<file path="src/rtl/adapter_pkg.sv">
// Shared types and size helpers for the adapter pad scheduler.
// Padded-grid and window-count math lives here so counter and controller agree.
package adapter_pkg;

    typedef enum logic [1:0] {
        S_IDLE = 2'd0,
        S_SCAN = 2'd1,
        S_GAP  = 2'd2,
        S_FIN  = 2'd3
    } state_t;

    // Never returns less than 1 so degenerate sizes still give a legal vector.
    function automatic int clog2(input int v);
        int r;
        r = 0;
        while ((1 << r) < v) r++;
        return (r < 1) ? 1 : r;
    endfunction

    function automatic int padded(input int n, input int pad);
        return n + 2 * pad;
    endfunction

    function automatic int win_count(input int np, input int f, input int s);
        return (np - f) / s + 1;
    endfunction

    function automatic int last_win_pos(input int np, input int f, input int s);
        return (f - 1) + (win_count(np, f, s) - 1) * s;
    endfunction

    localparam int DEF_H        = 32;
    localparam int DEF_W        = 32;
    localparam int DEF_PAD      = 1;
    localparam int DEF_FH       = 3;
    localparam int DEF_FW       = 3;
    localparam int DEF_STRIDE_H = 1;
    localparam int DEF_STRIDE_W = 1;
    localparam int HP           = padded(DEF_H, DEF_PAD);
    localparam int WP           = padded(DEF_W, DEF_PAD);
    localparam int WIN_PER_ROW  = win_count(WP, DEF_FW, DEF_STRIDE_W);
    localparam int WIN_ROWS     = win_count(HP, DEF_FH, DEF_STRIDE_H);

endpackage

</file>
<file path="src/rtl/adapter_pad_sched_raster_stride_cnt.sv">
// 2-D raster wrap counter over the padded grid, with stride phases that
// start counting once a full window fits in that dimension.
module raster_stride_cnt import adapter_pkg::*; #(
    parameter int HP       = 34,
    parameter int WP       = 34,
    parameter int FH       = 3,
    parameter int FW       = 3,
    parameter int STRIDE_H = 1,
    parameter int STRIDE_W = 1,
    parameter int RW       = clog2(HP),
    parameter int CW       = clog2(WP),
    parameter int RPW      = clog2(STRIDE_H),
    parameter int CPW      = clog2(STRIDE_W)
) (
    input  logic           clk,
    input  logic           rst,
    input  logic           clear,
    input  logic           adv,
    output logic [RW-1:0]  row,
    output logic [CW-1:0]  col,
    output logic [RPW-1:0] rph,
    output logic [CPW-1:0] cph,
    output logic           row_end,
    output logic           frame_end
);

    assign row_end   = (int'(col) == WP - 1);
    assign frame_end = row_end && (int'(row) == HP - 1);

    always_ff @(posedge clk) begin
        if (rst || clear) begin
            row <= '0;
            col <= '0;
            rph <= '0;
            cph <= '0;
        end else if (adv) begin
            if (row_end) begin
                col <= '0;
                cph <= '0;
                if (frame_end) begin
                    row <= '0;
                    rph <= '0;
                end else begin
                    row <= row + 1'b1;
                    // Phase stays 0 until the first full window row is reached.
                    if (int'(row) >= FH - 1)
                        rph <= (int'(rph) >= STRIDE_H - 1) ? '0 : rph + 1'b1;
                end
            end else begin
                col <= col + 1'b1;
                if (int'(col) >= FW - 1)
                    cph <= (int'(cph) >= STRIDE_W - 1) ? '0 : cph + 1'b1;
            end
        end
    end

endmodule

</file>
<file path="src/rtl/adapter_pad_sched.sv">
// Frame sequencer: walks the zero-padded grid, stalls the source on pad
// positions and flags completed windows for the downstream EC block.
module adapter_pad_sched import adapter_pkg::*; #(
    parameter int H        = 32,
    parameter int W        = 32,
    parameter int PAD      = 1,
    parameter int FH       = 3,
    parameter int FW       = 3,
    parameter int STRIDE_H = 1,
    parameter int STRIDE_W = 1,
    parameter int P        = 1
) (
    input  logic                           clk,
    input  logic                           rst,
    input  logic                           start,
    input  logic                           in_en,
    output logic                           in_rdy,
    output logic                           pad_mux_sel,
    output logic                           wr_en,
    output logic [clog2(H+2*PAD)-1:0]      row_cnt,
    output logic [clog2(W+2*PAD)-1:0]      col_cnt,
    output logic                           win_valid,
    output logic                           tg_next,
    output logic                           busy,
    output logic                           done
);

    localparam int HPL          = padded(H, PAD);
    localparam int WPL          = padded(W, PAD);
    localparam int LAST_WIN_COL = last_win_pos(WPL, FW, STRIDE_W);
    localparam int RPW          = clog2(STRIDE_H);
    localparam int CPW          = clog2(STRIDE_W);
    localparam int GW           = clog2(P + 1);

    state_t          state;
    logic [GW-1:0]   gap_cnt;
    logic [RPW-1:0]  rph;
    logic [CPW-1:0]  cph;
    logic            row_end;
    logic            frame_end;
    logic            scan;
    logic            pad_pos;
    logic            at_window;
    logic            frame_start;

    assign scan        = (state == S_SCAN);
    assign frame_start = (state == S_IDLE) && start;

    // Pad decode uses only the registered position, never the source valid.
    assign pad_pos = (int'(row_cnt) < PAD) || (int'(row_cnt) >= H + PAD) ||
                     (int'(col_cnt) < PAD) || (int'(col_cnt) >= W + PAD);

    assign pad_mux_sel = scan && pad_pos;
    assign in_rdy      = scan && !pad_pos;
    assign wr_en       = scan && (pad_pos || in_en);
    assign busy        = (state != S_IDLE);
    assign done        = (state == S_FIN);

    assign at_window = (int'(row_cnt) >= FH - 1) && (int'(col_cnt) >= FW - 1) &&
                       (rph == '0) && (cph == '0);

    raster_stride_cnt #(
        .HP       (HPL),
        .WP       (WPL),
        .FH       (FH),
        .FW       (FW),
        .STRIDE_H (STRIDE_H),
        .STRIDE_W (STRIDE_W),
        .RW       (clog2(H+2*PAD)),
        .CW       (clog2(W+2*PAD)),
        .RPW      (RPW),
        .CPW      (CPW)
    ) u_cnt (
        .clk       (clk),
        .rst       (rst),
        .clear     (frame_start),
        .adv       (wr_en),
        .row       (row_cnt),
        .col       (col_cnt),
        .rph       (rph),
        .cph       (cph),
        .row_end   (row_end),
        .frame_end (frame_end)
    );

    always_ff @(posedge clk) begin
        if (rst) begin
            state     <= S_IDLE;
            gap_cnt   <= '0;
            win_valid <= 1'b0;
            tg_next   <= 1'b0;
        end else begin
            win_valid <= wr_en && at_window;
            tg_next   <= wr_en && at_window && (int'(col_cnt) == LAST_WIN_COL);
            case (state)
                S_IDLE: begin
                    if (start) state <= S_SCAN;
                end
                S_SCAN: begin
                    if (wr_en) begin
                        if (frame_end) begin
                            state <= S_FIN;
                        end else if (row_end && (P > 0)) begin
                            state   <= S_GAP;
                            gap_cnt <= '0;
                        end
                    end
                end
                S_GAP: begin
                    if (int'(gap_cnt) >= P - 1) state <= S_SCAN;
                    else                        gap_cnt <= gap_cnt + 1'b1;
                end
                S_FIN: begin
                    state <= S_IDLE;
                end
                default: state <= S_IDLE;
            endcase
        end
    end

endmodule

</file>
<file path="config.mk">
export PLATFORM = asap7
export DESIGN_NAME = adapter_pad_sched
export DESIGN_NICKNAME = d
export VERILOG_FILES = /design/src/rtl/adapter_pkg.sv /design/src/rtl/adapter_pad_sched_raster_stride_cnt.sv /design/src/rtl/adapter_pad_sched.sv
export SDC_FILE = /design/constraint.sdc
export NUM_CORES = 1
export LEC_CHECK = 0
export BUFFER_PORTS_ARGS = -buffer_cell BUFx2_ASAP7_75t_R
export CAP_MARGIN = 20
export CORE_UTILIZATION = 53
export CORNER = TC
export DETAILED_ROUTE_END_ITERATION = 12
export GPL_ROUTABILITY_DRIVEN = 0
export PLACE_DENSITY = 0.82
export REMOVE_ABC_BUFFERS = 1
export SETUP_SLACK_MARGIN = 5.0
export SKIP_LAST_GASP = 1
export SLEW_MARGIN = 20
export SYNTH_ARGS = -nofsm -noshare
export SYNTH_HDL_FRONTEND = slang
export SYNTH_HIERARCHICAL = 1
export SYNTH_MINIMUM_KEEP_SIZE = 0
export SYNTH_SLANG_ARGS = --single-unit
</file>
<file path="constraint.sdc">
# times in ps, capacitances in fF
create_clock -name clk -period 705 [get_ports clk]
set_clock_uncertainty 15 [all_clocks]
set_input_delay 70.5 -clock clk [delete_from_list [all_inputs] [get_ports clk]]
set_output_delay 70.5 -clock clk [all_outputs]
set_load 2 [all_outputs]
</file>
* Word level (Yosys, flattened, before mapping)
Cells that the tools add are included.
** Storage, ports and cells
- Register bits :: 18
- Bits in latches :: 0
- Memory bits (writable) :: 0
- Memory bits (read-only) :: 0
- Bits of input ports :: 4
- Logic and storage cells :: 60
- Memories kept :: 0
** Cells by class
- Add/subtract/negate cells :: 2
- $mul :: 0
- Div/mod/pow operators :: 0
- Order comparisons :: 6
- Eq/ne operators :: 8
- Shifts and indexed selects :: 0
- Mux-type cells :: 11
- Bitwise logic cells :: 2
- Reduce and logical (&&, ||, !) cells :: 24
** Operators by type and width (number)
- $add 6x1->6 const B :: 2
- $eq 6x6->1 const B :: 2
- $ge 6x2->1 const B :: 2
- $ge 6x6->1 const B :: 2
- $lt 6x1->1 const B :: 2
- $mux 6 :: 2
- $logic_and 1x1->1 :: 10
- $mux 2 :: 4
- $pmux 2 s4 :: 1
- $reduce_and 3->1 :: 2
- $reduce_bool 2->1 :: 3
- $logic_or 1x1->1 :: 5
- $eq 2x2->1 const B :: 2
- $mux 1 :: 4
- $ne 2x2->1 const B :: 2
- $reduce_and 2->1 :: 2
- $ne 3x2->1 const B :: 1
- $eq 2x1->1 const B :: 1
- $logic_not 2->1 :: 1
- $not 1->1 :: 2
- $logic_not 1->1 :: 1

* Logic depth before layout (Yosys ltp)
Gate-level depths: netlist of run 1.
- Depth in word-level cells :: 8
- Gate-level depth with buffers :: 10
- Mapped depth without buffers :: 8

* By module
The synthesis of run 1 kept the hierarchy.
** By module, submodules not included
- raster_stride_cnt :: times used 1, cells each 80, area each 9.579 sq um, sequential area each 3.499 sq um
- adapter_pad_sched :: times used 1, cells each 38, area each 4.461 sq um, sequential area each 1.166 sq um

* Worst setup path before layout of run 1
No wires, ideal clock.
- Kind :: register to register
- From :: register u_cnt.row[0]
- To :: register u_cnt.row[1]
- Setup time :: 19.0 ps
- Arrival time :: 355.8 ps
- Required time :: 671.0 ps
- Path slack :: 315.2 ps
- Cell stages (with the launch flop) :: 10
- Path buffers :: 1
- Clock period less this slack :: 389.8 ps
- Cells stage by stage :: DFFHQNx1 -> BUFx2 -> INVx1 -> OR5x1 -> XNOR2x1 -> OA31x2 -> AND2x2 -> AND5x1 -> AND4x1 -> OA21x2
** Between the ends
- Word-level cells in the longest chain between the ends :: 7
** RTL lines
- start: declaration :: line adapter_pad_sched_raster_stride_cnt.sv:19 : output logic [RW-1:0] row,
- start signal: assignment :: line adapter_pad_sched_raster_stride_cnt.sv:44 : row <= row + 1'b1;
- $lt 6x1->1 or $ge 6x6->1 (tied branches) :: line adapter_pad_sched.sv:50 : assign pad_pos = (int'(row_cnt) < PAD) || (int'(row_cnt) >= H + PAD) ||
- $logic_or 1x1->1 (*) (2 in series) :: line adapter_pad_sched.sv:50
- $logic_or 1x1->1 (*) :: line adapter_pad_sched.sv:51 : (int'(col_cnt) < PAD) || (int'(col_cnt) >= W + PAD);
- $logic_or 1x1->1 (*) :: line adapter_pad_sched.sv:55 : assign wr_en = scan && (pad_pos || in_en);
- $logic_and 1x1->1 (*) :: line adapter_pad_sched.sv:55
- named net wr_en :: line adapter_pad_sched.sv:19 : output logic wr_en,
- $reduce_and 2->1 (no source line) (*)
Mark *: on every way through the listed nets, which the timed path passes. The rest lies on a longest branch.
A chain may end at the register's enable or synchronous reset.

* Worst setup path after layout of run 1
- From :: register u_cnt.col[0]
- To :: register u_cnt.row[5]
** Between the ends
- Word-level cells in the longest chain between the ends :: 6
** RTL lines
- start: declaration :: line adapter_pad_sched_raster_stride_cnt.sv:20 : output logic [CW-1:0] col,
- start signal: assignment :: line adapter_pad_sched_raster_stride_cnt.sv:50 : col <= col + 1'b1;
- $lt 6x1->1 :: line adapter_pad_sched.sv:51
- $logic_or 1x1->1 :: line adapter_pad_sched.sv:50
- $logic_or 1x1->1 :: line adapter_pad_sched.sv:51
- $logic_or 1x1->1 :: line adapter_pad_sched.sv:55
- $logic_and 1x1->1 :: line adapter_pad_sched.sv:55
- $reduce_and 2->1 (no source line)
Several ways; a longest one is shown, not always the timed one.

==> results of run 1 <==
[report_power, final]
part	switching [W]	total, W	internal, W	leakage (nW)
Sequential	0.000000575	0.0000276	0.0000270	3.51
Combinational	0.00000320	0.00000563	0.00000242	11.8
Clock	0.00000793	0.0000124	0.00000444	0.205
Total	0.0000117	0.0000456	0.0000339	15.6
[worst reg2reg max path: stages (launching register included)]
cell and delay [ps]:
DFFHQNx1 73, INVx2 27, OR5x1 56, XNOR2x1 28, OA31x2 50, NAND2x1 14
OR5x1 73, OR4x1 46, AND3x2 19
[logic make-up (layout without fill, tap and decap cells)]
logic type             count (synthesis)  after routing  share of synthesized area [%]
AO/OA/AOI/OAI                         20             20                           16.4
XOR/XNOR                               5              5                           5.92
buffers and inverters                 28             48                           10.3
flip-flops                            16             16                           33.2
other                                  1              2                          0.312
AND/OR/NAND/NOR                       48             48                           33.9
[how the worst max path moves through the flow]
stage | start | to | slack, ps | depth (start not counted)
CTS | u_cnt/row[0] | u_cnt/row[2] | 307 | 8
global route | u_cnt/row[1] | u_cnt/row[5] | 293 | 8
floorplan | u_cnt/row[0] | u_cnt/row[1] | 310 | 8
global placement | u_cnt/row[0] | u_cnt/row[1] | 313 | 8
finish | u_cnt/col[0] | u_cnt/row[5] | 303 | 8
detailed placement | u_cnt/row[0] | u_cnt/row[1] | 305 | 8
[layer usage]
layer | share of wire, % | track usage (%)
M5 | 3.0 | 1.94
M7 | 0 | 0
M4 | 11 | 2.40
M6 | 0 | 0
M3 | 49 | 13.0
M2 | 37 | 15.0
[flip-flops by register name, summed over array words and instances, names as in the netlist]
signal	cells
u_cnt/row	6
state	2
tg_next	1
u_cnt/col	6
win_valid	1
[layout by cell type, fill, tap and decap left out, drive strengths merged]
master | Yosys | routed
NAND2 | 6 | 6
OR5 | 5 | 5
OR3 | 2 | 2
AO221 | 1 | 1
OA211 | 3 | 3
AO21 | 4 | 4
BUF | 5 | 25
DFFHQN | 16 | 16
OR2 | 1 | 1
TIELO | 1 | 2
OA21 | 7 | 7
OR4 | 6 | 6
AOI21 | 1 | 1
OAI21 | 2 | 2
NOR3 | 2 | 2
AOI211 | 1 | 1
NOR2 | 7 | 7
AND5 | 3 | 3
AND2 | 5 | 5
AND4 | 2 | 2
AND3 | 9 | 9
OA31 | 1 | 1
XNOR2 | 5 | 5
INV | 23 | 23
[metrics by stage]
stage                     util (%)  area [um^2]  hold slack, ps
after floorplan                  -         13.7            56.8
final                         67.2         16.6            41.6
after global routing          67.2         16.6            42.1
after CTS                     67.2         16.6            41.1
after global placement        66.3         16.4            61.9
after detailed placement      66.3         16.4            63.5
[cell type report]
class / instances / area (um^2) / area share [%]
clock buffers: 3 / 0.219 / 1.32
inverters: 23 / 1.06 / 6.42
multi-input cells: 73 / 7.89 / 47.6
flip-flops and latches: 16 / 4.67 / 28.1
well taps: 36 / 1.05 / 6.33
tie cells: 2 / 0.0875 / 0.528
repair buffers: 22 / 1.60 / 9.67
==> metrics.yaml, run 1 <==
yosysSeqAreaShare_pct: 33.2
wl_per_cell_um: 1.53
reg2reg_to: "u_cnt/row[5]"
grt_usage_pct: 6.62
synth_cell_type_count: 31
yosys.area.top_type: "DFFHQNx1"
clock_sinks: 16
timing.critical_path.fanout_max: 10
hold_path_end: "tg_next"
leakagePower_nw: 15.6
core_area_um2: 24.7
synth.area.top_cells: "DFFHQNx1, INVx1, OA21x2, AND3x1, NOR2x1"
grt_pass1_vias: 1012
reg2reg_depth: 8
relSlewSlack_pct: 76.7
synth_top_area_share_pct: 33.2
r2r-start: "u_cnt/col[0]"
critPathMostFrequentCell: "OR5x1"
worstSetupPathType: "flop to flop"
nets: 145
synth_ff_type: "DFFHQNx1"
initial_core_util_pct: 56.9
drt-total-wl_um: 268
drive_gt1_share_pct: 36.7
outcome: "completed"
hold_violations: 0
ys_seq_elements: 16
critPathLaunchType: "flop"
yosys-top-cells-count: "INVx1, DFFHQNx1, AND3x1, NOR2x1, OA21x2"
hp-start: "rst"
clk_latency_ps: 43
maxCapViolCount: 0
finalCriticalPeriod_ps: 402
critPathRequiredTime_ps: 731
m4_length_um: 29
ctsHoldBuffers: 0
post-route-period-util_pct: 57.0
rows: 18
dp_cells: 172
remaining_drc_errors: 0
m3_length_um: 132
routed_via_density: 6.49
m2Wirelength_um: 98
grt_pass1_wl_um: 440
ant_nets: 0
yosys_warnings: 33
nFillCells: 132
htreeDepth: 1
clk_pin_slew_ps: 28
rsz0062_at_grt: "false"
drt-initial-drc-count: 30
r2r_slack_ps: 303
dr.pass1.iters: 2
instances_no_fill: 175
cp_top_family: "simple AND/OR/NAND/NOR gates"
ctsRootBufferMaster: "BUFx2"
total_power_w: 0.0000456
clock_path_buffers: 2
synth.avg_cell_area_um2: 0.119
portBuffers: 22
async_flop_share_pct: 0
report.final.slew_viol_count: 0
syn_inst: 118
die_area_um2: 51.1
critPathMaxStageDelay_ps: 73
cp.arrival_ps: 428
syn_area_um2: 14.0
die_y_um: 7.15
fin_tns_setup_ps: 0
cts_buffers: 3
ioPinCount: 23
end_kind: "flop"
critPathBufInv: 1
num_vias: 1135
power_density_nw_per_um2: 2750
area_growth_pct: 18.1
cts.repair.resized: 0
path_cells: "INVx2 > OR5x1 > XNOR2x1 > OA31x2 > NAND2x1 > OR5x1 > OR4x1 > AND3x2"
fin_ws_ps: 303
diodes: 0
cts_setup_buffers: 0
final-setup-viol-count: 0
hold_class: "input port to flop"
dp_hpwl_um: 212
fmax_mhz: 2490
dp_slack_ps: 305
overflow: 0
cts_tree: "built"
die_x_um: 7.15
worst_slew_pin_slew_ps: 74.5
yosysMostFrequentCell: "INVx1"
critPathSlowestCell: "DFFHQNx1"
grt_max_degree: 11
whs_path_depth: 3
peakVddDrop_mv: 1.44
(Power assumes the default switching activity.)
==> inputs of run 2 (changes only) <==
Clock period 705 ps to 380 ps, I/O delays scaled along.
==> metrics.yaml, run 2 (same netlist as run 1, synthesis figures left out) <==
ctsRootBufferMaster: "BUFx2"  # unchanged
rsz0062_at_grt: "false"  # unchanged
cts_tree: "built"  # unchanged
drt-initial-drc-count: 24  # was 30
timing.critical_path.fanout_max: 5  # was 10
whs_path_depth: 3  # unchanged
clock_sinks: 16  # unchanged
dp_slack_ps: 3.67  # was 305 ps
area_growth_pct: 27.1  # was 18.1%
drive_gt1_share_pct: 43.1  # was 36.7%
grt_usage_pct: 6.98  # was 6.62%
maxCapViolCount: 0  # unchanged
portBuffers: 22  # unchanged
post_dp_cell_area_um2: 17.3  # was 16.4 um^2
reg2reg_to: "u_cnt/row[1]"  # was u_cnt/row[5]
top_regs: "u_cnt/col: 6 flops, u_cnt/row: 6 flops, state: 2 flops"  # unchanged
ctsHoldBuffers: 0  # unchanged
num_vias: 1168  # was 1135
reg2reg_depth: 8  # unchanged
clk_latency_ps: 45  # was 43 ps
finalCriticalPeriod_ps: 363  # was 402 ps
clk_pin_slew_ps: 30  # was 28 ps
power_density_nw_per_um2: 5160  # was 2750 nW/um^2
r2r-start: "u_cnt/row[4]"  # was u_cnt/col[0]
cts_buffers: 3  # unchanged
core_area_um2: 24.7  # unchanged
remaining_drc_errors: 0  # unchanged
outcome: "completed"  # unchanged
fmax_mhz: 2750  # was 2490 MHz
ant_nets: 0  # unchanged
report.final.slew_viol_count: 0  # unchanged
critPathLaunch: "u_cnt/row[4]"  # was u_cnt/col[0]
hold_violations: 0  # unchanged
final_cell_area_um2: 17.8  # was 16.6 um^2
routed_via_density: 6.18  # was 6.49
hold_class: "input port to flop"  # unchanged
diodes: 0  # unchanged
hold_path_end: "tg_next"  # unchanged
instances_no_fill: 189  # was 175
worstSetupPathType: "flop to flop"  # unchanged
die_area_um2: 51.1  # unchanged
critPathRequiredTime_ps: 402  # was 731 ps
r2r_slack_ps: 17  # was 303 ps
overflow: 0  # unchanged
fin_ws_ps: 16.6  # was 303 ps
nets: 158  # was 145
fin_tns_setup_ps: 0  # unchanged
htreeDepth: 1  # unchanged
grt_pass1_vias: 1077  # was 1012
final_cell_mix: "BUFx2, INVx1, DFFHQNx1"  # unchanged
dr.pass1.iters: 3  # was 2
drt-total-wl_um: 278  # was 268 um
dp_hpwl_um: 216  # was 212 um
final-setup-viol-count: 0  # unchanged
relSlewSlack_pct: 78.4  # was 76.7%
ioPinCount: 23  # unchanged
die_y_um: 7.15  # unchanged
leakagePower_nw: 18.3  # was 15.6 nW
wl_per_cell_um: 1.47  # was 1.53 um
cp.arrival_ps: 385  # was 428 ps
critPathLaunchType: "flop"  # unchanged
peakVddDrop_mv: 2.49  # was 1.44 mV
hp-start: "rst"  # unchanged
rows: 18  # unchanged
die_x_um: 7.15  # unchanged
dp_cells: 183  # was 172
grt_pass1_wl_um: 465  # was 440 um
final_common_cell: "BUFx2"  # unchanged
end_kind: "flop"  # unchanged
grt_max_degree: 11  # unchanged
post-route-period-util_pct: 95.6  # was 57.0%
worst_slew_pin_slew_ps: 69.2  # was 74.5 ps
initial_core_util_pct: 56.9  # unchanged
holdWs_ps: 6.22  # was 41.6 ps
clock_path_buffers: 2  # unchanged
==> run 2: cell types whose count changed in the layout (fill, tap and decap cells not counted), sizes merged <==
cell | before | now
BUF | 25 | 39
==> run 2: layer usage <==
metal	vias to the layer above	routed length, um	part of all wire [%]	track usage (%)
M1	470	-	-	-
M2	613	111	40	15.6
M3	68	133	48	13.8
M4	17	23	8.3	1.90
M5	0	11	4.0	2.70
M6	0	0	0	0
M7	-	0	0	0
==> run 2: final cells by class <==
| type | count | area (um^2) |
|---|---|---|
| fillers | 138 | 6.82 |
| repair buffers | 35 | 2.74 |
| tie cells | 2 | 0.0875 |
| well taps | 36 | 1.05 |
| clock buffers | 4 | 0.335 |
| multi-input cells | 73 | 7.90 |
| inverters | 23 | 1.06 |
| flip-flops and latches | 16 | 4.67 |
==> run 2: per-stage QoR <==
step	total power, W	util, %
3_5_place_dp	0.0000644	70.2
6_report	0.0000921	72.3
5_1_grt	0.0000941	72.3
2_1_floorplan	0.0000609	-
3_3_place_gp	0.0000643	70.2
4_1_cts	0.0000923	72.0
==> run 2: worst max path at each step <==
stage,slack (ps),end
5_1_grt,7,u_cnt/row[1]
3_5_place_dp,4,u_cnt/row[1]
6_report,17,u_cnt/row[1]
4_1_cts,14,u_cnt/row[2]
3_3_place_gp,9,u_cnt/row[1]
2_1_floorplan,-15,u_cnt/row[1]
==> run 2: timing repair <==
item	4_1_cts	5_1_grt
cloned	0	0
pin swaps	1	0
setup endpoints to repair	5	3
setup buffers	1	1
gates resized for setup	1	0
==> run 2: critical path: stages (launching register included) <==
cell and delay, ps:
DFFHQNx1 66, INVx1 21, OR5x1 50, XNOR2x1 26, OA31x2 44, AND2x2 22, AND5x1 55, AND4x1 35
OA21x2 21
==> run 2: where the power goes <==
group | leakage (nW) | switching, W | total (W) | internal (W)
registers | 3.51 | 0.000000974 | 0.0000511 | 0.0000501
logic | 14.4 | 0.00000615 | 0.0000115 | 0.00000539
clock network | 0.341 | 0.0000165 | 0.0000295 | 0.0000129
